===== src/rtl/otter_db_pkg.sv =====
// ----------------------------------------------------------------------------
// otter_db_pkg
// Shared types and helpers for the push-button debouncer.
//   db_state_t    : per-channel qualification state (2-bit encoding)
//   db_cnt_width  : stability-counter width, never less than one bit
//   db_level      : debounced level implied by a given state
// ----------------------------------------------------------------------------
package otter_db_pkg;

    typedef enum logic [1:0] {
        IDLE         = 2'b00,
        PRESS_WAIT   = 2'b01,
        HIGH         = 2'b10,
        RELEASE_WAIT = 2'b11
    } db_state_t;

    // $clog2(1) is 0, so a single-cycle qualification still needs one bit.
    function automatic int db_cnt_width(input int count);
        if (count > 1) begin
            return $clog2(count);
        end else begin
            return 1;
        end
    endfunction

    // Level is 1 in both states that belong to the "pressed" side.
    function automatic logic db_level(input db_state_t st);
        logic lvl;
        case (st)
            HIGH:         lvl = 1'b1;
            RELEASE_WAIT: lvl = 1'b1;
            IDLE:         lvl = 1'b0;
            PRESS_WAIT:   lvl = 1'b0;
            default:      lvl = 1'b0;
        endcase
        return lvl;
    endfunction

endpackage


===== src/rtl/db_channel.sv =====
// ----------------------------------------------------------------------------
// db_channel
// One debounced button: optional two-flop synchroniser, stability counter and
// four-state qualification FSM.
//   clk, rst_n : clock, asynchronous active-low reset
//   btn_in     : raw button bit (1 = pressed)
//   level      : debounced level, registered
//   pulse      : one-cycle pulse on each accepted press, registered
// Macro BTN_DB_SYNC_EN: when defined, btn_in passes through a two-flop
// synchroniser (adds two cycles of latency); when undefined, btn_in is used
// directly and must already be synchronous to clk.
// ----------------------------------------------------------------------------
module db_channel
    import otter_db_pkg::*;
#(
    parameter int DB_COUNT = 500_000
) (
    input  logic clk,
    input  logic rst_n,
    input  logic btn_in,
    output logic level,
    output logic pulse
);

    localparam int              CW        = db_cnt_width(DB_COUNT);
    localparam logic [CW-1:0]   CNT_MAX   = CW'(DB_COUNT - 1);
    localparam logic [CW-1:0]   CNT_ONE   = CW'(1);
    localparam logic [CW-1:0]   CNT_ZERO  = CW'(0);

    logic            sample_s;
    db_state_t       state_r;
    db_state_t       state_next_s;
    logic [CW-1:0]   cnt_r;
    logic [CW-1:0]   cnt_next_s;
    logic            pulse_next_s;
    logic            level_r;
    logic            pulse_r;

`ifdef BTN_DB_SYNC_EN
    logic sync1_r;
    logic sync2_r;

    // Two-flop synchroniser bringing the asynchronous pin into clk domain.
    always_ff @(posedge clk or negedge rst_n) begin
        if (!rst_n) begin
            sync1_r <= 1'b0;
            sync2_r <= 1'b0;
        end else begin
            sync1_r <= btn_in;
            sync2_r <= sync1_r;
        end
    end

    assign sample_s = sync2_r;
`else
    assign sample_s = btn_in;
`endif

    // State, counter and output registers.
    always_ff @(posedge clk or negedge rst_n) begin
        if (!rst_n) begin
            state_r <= IDLE;
            cnt_r   <= CNT_ZERO;
            level_r <= 1'b0;
            pulse_r <= 1'b0;
        end else begin
            state_r <= state_next_s;
            cnt_r   <= cnt_next_s;
            level_r <= db_level(state_next_s);
            pulse_r <= pulse_next_s;
        end
    end

    // Next-state logic: a sample disagreeing with the stable side restarts
    // qualification; the counter saturates at CNT_MAX via the state change.
    always_comb begin
        state_next_s = state_r;
        cnt_next_s   = cnt_r;
        pulse_next_s = 1'b0;
        case (state_r)
            IDLE: begin
                if (sample_s) begin
                    state_next_s = PRESS_WAIT;
                    cnt_next_s   = CNT_ZERO;
                end else begin
                    state_next_s = IDLE;
                end
            end
            PRESS_WAIT: begin
                if (!sample_s) begin
                    state_next_s = IDLE;
                end else if (cnt_r == CNT_MAX) begin
                    state_next_s = HIGH;
                    pulse_next_s = 1'b1;
                end else begin
                    cnt_next_s   = cnt_r + CNT_ONE;
                end
            end
            HIGH: begin
                if (!sample_s) begin
                    state_next_s = RELEASE_WAIT;
                    cnt_next_s   = CNT_ZERO;
                end else begin
                    state_next_s = HIGH;
                end
            end
            RELEASE_WAIT: begin
                // Returning to HIGH from here is a rejected release, not a press.
                if (sample_s) begin
                    state_next_s = HIGH;
                end else if (cnt_r == CNT_MAX) begin
                    state_next_s = IDLE;
                end else begin
                    cnt_next_s   = cnt_r + CNT_ONE;
                end
            end
            default: begin
                state_next_s = IDLE;
                cnt_next_s   = CNT_ZERO;
            end
        endcase
    end

    assign level = level_r;
    assign pulse = pulse_r;

endmodule


===== src/rtl/button_debouncer.sv =====
// ----------------------------------------------------------------------------
// button_debouncer
// Multi-channel push-button conditioner; each channel is independent.
//   CLK       : system clock, rising edge
//   RST_N     : asynchronous active-low reset
//   BTN_IN    : raw button pins, 1 = pressed
//   BTN_LEVEL : debounced level per channel, registered
//   BTN_PULSE : one-cycle pulse per accepted press, registered
// Macro BTN_DB_SYNC_EN enables the per-channel two-flop synchroniser.
// ----------------------------------------------------------------------------
module button_debouncer
    import otter_db_pkg::*;
#(
    parameter int N_BTN    = 2,
    parameter int DB_COUNT = 500_000
) (
    input  logic             CLK,
    input  logic             RST_N,
    input  logic [N_BTN-1:0] BTN_IN,
    output logic [N_BTN-1:0] BTN_LEVEL,
    output logic [N_BTN-1:0] BTN_PULSE
);

    for (genvar g = 0; g < N_BTN; g++) begin : g_ch
        db_channel #(
            .DB_COUNT (DB_COUNT)
        ) u_ch (
            .clk    (CLK),
            .rst_n  (RST_N),
            .btn_in (BTN_IN[g]),
            .level  (BTN_LEVEL[g]),
            .pulse  (BTN_PULSE[g])
        );
    end

endmodule

===== config.mk =====
export PLATFORM = ihp-sg13g2
export DESIGN_NAME = button_debouncer
export DESIGN_NICKNAME = d
export VERILOG_FILES = /design/src/rtl/otter_db_pkg.sv /design/src/rtl/db_channel.sv /design/src/rtl/button_debouncer.sv
export SDC_FILE = /design/constraint.sdc
export NUM_CORES = 1
export LEC_CHECK = 0
export ABC_AREA = 0
export BUFFER_PORTS_ARGS = -buffer_cell sg13g2_buf_2
export CORE_UTILIZATION = 50
export DETAILED_ROUTE_END_ITERATION = 12
export PLACE_DENSITY_LB_ADDON = 0.25
export SYNTH_ARGS = -nofsm -noshare
export SYNTH_HDL_FRONTEND = slang
export SYNTH_HIERARCHICAL = 1
export SYNTH_SLANG_ARGS = --single-unit

===== constraint.sdc =====
create_clock -name CLK -period 1.44 [get_ports CLK]
set_input_delay 0.288 -clock CLK [delete_from_list [all_inputs] [get_ports CLK]]
set_output_delay 0.288 -clock CLK [all_outputs]
set_load 0.02 [all_outputs]

==> results.tsv, run 1 <==
metric	value	unit
average size of a mapped cell	16.25	sq um
Setup CP Type	reg2reg	
slowest CP cell	nor3_2	
clock sinks	44	
mux contribution to synthesized area	0.01630	
critical-path cell list	nand4_1, buf_1, nor3_2, buf_1, nand4_1, nand2b_1	
Leak	257.3	nW
NumNets Final	309	
leading area contributor after synthesis	dfrbpq_1	
DR iter-0 viols	153	
Global Route Metal4 Usage	0	
first-pass GRT wire length	11.66	mm
die area	16740	sq um
worst rel slew slack	0.8940	
DR WL/cell	22.81	um
number of core rows	24	
worst path required time	1550	ps
Compound-Gate Fraction of Synth Area	0.1263	
R2R cell count	6	
fillcell total	461	
Worst R2R Setup Slack	130	ps
vias in the first global route	1986	
Setup crit start kind	register	
crit path max fanout	8	
outcome	finished, final reports clean	
largest net degree at the start of global routing	9	
most area-consuming cells after synthesis	dfrbpq_1 (48%), o21ai_1 (4.9%), nand3_1 (4.1%)	
Worst R2R Start	g_ch[0].u_ch/cnt_r[1]$_DFFE_PN0P_	
Worst-Skew Late Latency	230	ps
Synth Net Count	278	
Hold/Removal Path Class	in2reg	
gr usage total	0.06293	
synthesized instance count	274	
skew final	2.968	ps
First-pass DRT Iterations	4	
GPL Wtd Cong	0.4592	
unrepaired setup endpoints after global routing	no	
Detailed Place HPWL	5.051	mm
Port Buffers	7	
FF-to-FF End	g_ch[0].u_ch/cnt_r[17]$_DFFE_PN0P_	
initial antenna violation count	0	
largest family of logic cells by synthesized area	simple AND/OR/NAND/NOR gates	
Tot Pwr	2.566	mW
Cell variety after synth	31	
area grow syn2layout	6.194	%
fmax	0.7660	GHz
tap cell count	0	
post-CTS setup buffers	0	
Synth warnings	5	
Worst EP arrival	1420	ps
Power Density	542.7	nW/um^2
sequential-to-total area share from yosys stat	0.4841	
most common cell in the netlist	dfrbpq_1	
endpoints failing hold	0	
I/O pin cnt	8	
Clock Power Share	0.201	
# resized after CTS	0	
max cap viols	0	
slowest stage delay, CP	250	ps
CTS Buffer Depth	2	
share of layout cells above drive strength 1	0.08795	
flops & latches, synth	44	
footprint of the multi-input gates	2025	sq um
Initial Util	0.5217	
Simple-Gate Fraction of Synth Area	0.2861	
CTS tree	built	
xor and xnor fraction of the mapped netlist area	0.02608	
Main synth FF type	dfrbpq_1	
Hold Path End	g_ch[1].u_ch/pulse$_DFF_PN0_	
worst slew pin tran	265.9	ps
Metal3 Use GR	0.09559	
clk slew on worst S/H paths	50	ps
post-route antenna net violation count	0	
crit path time final	1305	ps
most instantiated cells after synthesis	dfrbpq_1 (44), inv_1 (30), o21ai_1 (24), nand3_1 (20)	
root buf cell	buf_4	
net switching power	0.4828	mW
TNS Setup	0	ps
Metal2 Usage GRT	0.1641	
sequential fraction of design power	0.719	
Die H	129.4	um
# DRC	0	
Worst Hold Depth	3	
Total Wirelength	7.004	mm
total CTS buffers	9	
Max Slew Vio Count	0	
Critical Path Sink Type	register	
share of the synthesized area in the top cell type	0.4841	
max-fanout violation count	0	
Final setup viols	0	
core area	8535	sq um
Die X	129.4	um
Logic pwr share	0.080	
Switching Fraction	0.1882	
via count	2029	
gr ovfl total	0	
vias per cell	6.609	
Most Crowded Layer GR	Metal2	
worst IR drop on VDD	2.939	mV
Worst Min Path Start	BTN_IN[1]	
ANT cells	0	
Cell Int Power	2.083	mW
FF+latch area	2156	sq um
Mapped Area	4453	sq um
fin crit share	0.9066	
H-tree levels	3	
cts hold-fix bufs	0	
## worst max-delay path, delay by kind of cell (launching register included)
family / cells / cell delay [ps]
DFF: 1 / 240
and+or+nand+nor: 4 / 570
buffers and inverters: 2 / 370
## power groups by stage
stage	clock (mW)	sequential (mW)	combinational, mW
floorplan	0	1.85	0.145
global placement	0	1.86	0.199
detailed placement	0	1.87	0.206
CTS	0.529	1.84	0.207
global route	0.579	1.86	0.233
finish	0.515	1.85	0.206
## routing by layer
metal / wire length [um] / up-vias
Metal3: 3091 / 49
Metal5: 0 / -
Metal4: 215 / 0
Metal1: - / 1087
Metal2: 3697 / 893
## through the flow
stage / setup slack (ps) / util / cell area, sq um / hold slack [ps] / instances
finish: 134.6 / 0.5540 / 4728 / 239.1 / 307
global route: 18.15 / 0.5540 / 4728 / 217.3 / 307
CTS: 152.7 / 0.5540 / 4728 / 227.0 / 307
detailed placement: 158.8 / 0.5361 / 4576 / 307.1 / 294
global placement: 203.5 / 0.5361 / 4576 / 302.7 / 294
floorplan: 386.1 / - / 4453 / 287.0 / 274
## logic make-up (layout without fill, tap and decap cells)
kind of cell | Yosys count | after routing
multiplexers | 4 | 4
AND/OR/NAND/NOR | 128 | 128
XOR/XNOR | 8 | 8
flip-flops | 44 | 44
AO/OA/AOI/OAI | 52 | 52
buffers and inverters | 38 | 71
## registers in the layout, indices dropped and copies added, names as in the netlist
| signal | cells |
|---|---|
| g_ch.u_ch/pulse | 2 |
| g_ch.u_ch/state_r | 2 |
| g_ch.u_ch/level | 2 |
| g_ch.u_ch/cnt_r | 38 |
## layout by cell type (no fill, tap or decap)
master    instances
buf_8             1
nor4_2            2
nand3_1          20
xnor2_1           6
or4_1             4
a221oi_1         12
nor2b_1           4
o21ai_1          24
inv_1            34
xor2_1            2
buf_1            20
buf_4             9
nor2_1           14
and2_1            8
nand3b_1          2
nand4_1          14
mux2_1            4
nand2_2           2
and4_1            4
a21oi_2           2
nand2b_1         12
dfrbpq_1         44
a21oi_1          10
or4_2             2
nand2_1          14
or3_1             4
nor3_2            2
buf_2             7
nor3_1           12
a21o_1            4
nor4_1            8
## worst max path at each step
stage / startpoint / endpoint / slack (ps) / cells past startpoint
finish: g_ch[0].u_ch/cnt_r[1]$_DFFE_PN0P_ / g_ch[0].u_ch/cnt_r[17]$_DFFE_PN0P_ / 130 / 6
global route: g_ch[0].u_ch/cnt_r[1]$_DFFE_PN0P_ / g_ch[0].u_ch/cnt_r[18]$_DFFE_PN0P_ / 20 / 6
CTS: g_ch[0].u_ch/cnt_r[1]$_DFFE_PN0P_ / g_ch[0].u_ch/cnt_r[16]$_DFFE_PN0P_ / 150 / 6
detailed placement: g_ch[0].u_ch/cnt_r[1]$_DFFE_PN0P_ / g_ch[0].u_ch/cnt_r[18]$_DFFE_PN0P_ / 160 / 6
global placement: g_ch[0].u_ch/cnt_r[1]$_DFFE_PN0P_ / g_ch[0].u_ch/cnt_r[17]$_DFFE_PN0P_ / 200 / 6
floorplan: BTN_IN[0] / g_ch[0].u_ch/cnt_r[5]$_DFFE_PN0P_ / 390 / 5
## cell type report
type                       instances  share of cell area
clock buffer                       9             0.02763
inverter                          30             0.03454
sequential                        44              0.4559
multi-input combinational        192              0.4282
timing repair buffer              28             0.04912
clock inverter                     4            0.004605
Note: power is estimated with default switching activity, not from simulation.
==> run 2, diff against run 1 <==
--- a/config.mk
+++ b/config.mk
@@ -9,7 +9,8 @@
 export BUFFER_PORTS_ARGS = -buffer_cell sg13g2_buf_2
 export CORE_UTILIZATION = 50
 export DETAILED_ROUTE_END_ITERATION = 12
-export PLACE_DENSITY_LB_ADDON = 0.25
+export GPL_TIMING_DRIVEN = 0
+export PLACE_DENSITY = 0.69
 export SYNTH_ARGS = -nofsm -noshare
 export SYNTH_HDL_FRONTEND = slang
 export SYNTH_HIERARCHICAL = 1
==> run 2 against run 1 <==
  * Critical path depth shrank 2
  * Fmax is 0.94% lower
  * Die area is the same
  * Largest power group unchanged
  * Routed wire length rose by 4.3%
  * Register-to-register slack is essentially flat
  * Sequential share of layout area is 0.67 points lower
  * Highest routed layer is now Metal5
  * Critical path type unchanged
  * Clock-buffer cell count unchanged
  * Clock power barely moved
  * Via count grew 2.0%
  * Sequential cell count stayed put
  * Core utilization increased by 0.83 points
==> results.tsv, run 2 (synthesized netlist as in run 1, its figures left out) <==
metric	value	unit
Die X	129.4	um
DR WL/cell	23.41	um
most common cell after layout, fill and taps aside	dfrbpq_1	
Initial Util	0.5217	
share of layout cells above drive strength 1	0.1026	
skew final	4.699	ps
gr usage total	0.06579	
Cell Int Power	2.084	mW
fmax	0.7588	GHz
core area	8535	sq um
number of core rows	24	
slowest CP cell	xor2_1	
slowest stage delay, CP	380	ps
CP delay by family, top	simple AND/OR/NAND/NOR gates	
unrepaired setup endpoints after global routing	no	
I/O pin cnt	8	
FF+latch area	2156	sq um
root buf cell	buf_4	
vias in the first global route	2082	
Die H	129.4	um
# resized after CTS	0	
Detailed Place HPWL	5.301	mm
Global Route Metal4 Usage	0	
max-fanout violation count	0	
CP Depth	4	
Critical Path Sink Type	register	
Power Density	536.5	nW/um^2
H-tree levels	3	
gr ovfl total	0	
Port Buffers	7	
worst path required time	1550	ps
first-pass GRT wire length	12.18	mm
Final Util	0.5623	
Worst Setup Slack, final	122.2	ps
tap cell count	0	
Setup crit start kind	register	
worst IR drop on VDD	8.985	mV
max cap viols	0	
Logic pwr share	0.085	
worst slew pin tran	410.2	ps
Reg with most FFs	g_ch.u_ch/cnt_r	
cts hold-fix bufs	0	
via count	2070	
Max Slew Vio Count	0	
Clock Power Share	0.200	
fillcell total	465	
R2R cell count	4	
CTS Buffer Depth	2	
CTS tree	built	
fin crit share	0.9152	
clk slew on worst S/H paths	40	ps
area grow syn2layout	7.783	%
max reg flops	38	
Switching Fraction	0.1905	
Setup CP Type	reg2reg	
endpoints failing hold	0	
Total Wirelength	7.303	mm
post-route antenna net violation count	0	
commonest non-fill, non-tap cells in the layout	dfrbpq_1 (44), inv_1 (34), o21ai_1 (24)	
sequential fraction of design power	0.715	
Metal2 Usage GRT	0.1793	
Worst R2R Setup Slack	120	ps
die area	16740	sq um
# DRC	0	
WP buf/inv	0	
worst rel slew slack	0.8364	
NumNets Final	314	
net switching power	0.4904	mW
outcome	finished, final reports clean	
GPL Wtd Cong	0.4630	
vias per cell	6.635	
Metal3 Use GR	0.09406	
Tot Pwr	2.575	mW
placed cell count	294	
Worst Hold Depth	3	
TNS Setup	0	ps
Leak	251.6	nW
Most Crowded Layer GR	Metal2	
crit path time final	1318	ps
clock sinks	44	
ANT cells	0	
Final setup viols	0	
Worst-Skew Late Latency	230	ps
pre-CTS setup slack	12.39	ps
critical-path cell list	xor2_1, nand2_1, and2_1, mux2_1	
DR iter-0 viols	125	
final non-filler cell total	312	
total CTS buffers	9	
initial antenna violation count	0	
crit path max fanout	8	
Worst EP arrival	1430	ps
First-pass DRT Iterations	4	
footprint of the multi-input gates	2025	sq um
Hold/Removal Path Class	in2reg	
largest net degree at the start of global routing	9	
run 2: layer usage:
metal   up-vias  wire length [um]  part of all wire
Metal1     1093                 -                 -
Metal2      934              3951              0.54
Metal3       41              3085              0.42
Metal4        2               261             0.036
Metal5        -                 5           0.00068
run 2: final cells by class:
class	instances	area share
Sequential cell	44	0.4491
Multi-Input combinational cell	192	0.4219
Timing Repair Buffer	25	0.04045
Inverter	30	0.03403
Clock buffer	9	0.02722
Buffer	8	0.02268
Clock inverter	4	0.004537
run 2: power groups by stage:
stage                     Sequential (mW)  Combinational (mW)  Clock, mW
after global routing                 1.84               0.247      0.577
after global placement               1.86               0.198          0
final                                1.84               0.219      0.516
after CTS                            1.84               0.220      0.532
after floorplan                      1.85               0.145          0
after detailed placement             1.86               0.217          0
run 2: timing repair:
action,4_1_cts,5_1_grt
endpoints found under the setup margin,0,8
endpoints found under the hold margin,0,0
setup buffers,0,5
run 2: final timing paths:
path	start	endpoint
worst min-delay path	BTN_IN[0]	g_ch[0].u_ch/pulse$_DFF_PN0_
worst max register to register	g_ch[0].u_ch/level$_DFF_PN0_	g_ch[0].u_ch/cnt_r[14]$_DFFE_PN0P_
max in group asynchronous	RST_N	g_ch[1].u_ch/cnt_r[13]$_DFFE_PN0P_
worst min register to register	g_ch[0].u_ch/cnt_r[6]$_DFFE_PN0P_	g_ch[0].u_ch/cnt_r[6]$_DFFE_PN0P_
worst max-delay path	g_ch[0].u_ch/level$_DFF_PN0_	g_ch[0].u_ch/cnt_r[14]$_DFFE_PN0P_
min in group asynchronous	RST_N	g_ch[1].u_ch/level$_DFF_PN0_
run 2: metrics by stage:
stage	cell area, sq um	hold slack [ps]
after floorplan	4453	287.0
final	4799	241.0
after detailed placement	4610	304.8
after global routing	4799	218.6
after CTS	4763	226.4
after global placement	4516	302.9
run 2: tightest hold or removal path, cell delays in order:
cell	delay [ps]
buf_2	80
inv_1	40
nor3_1	40
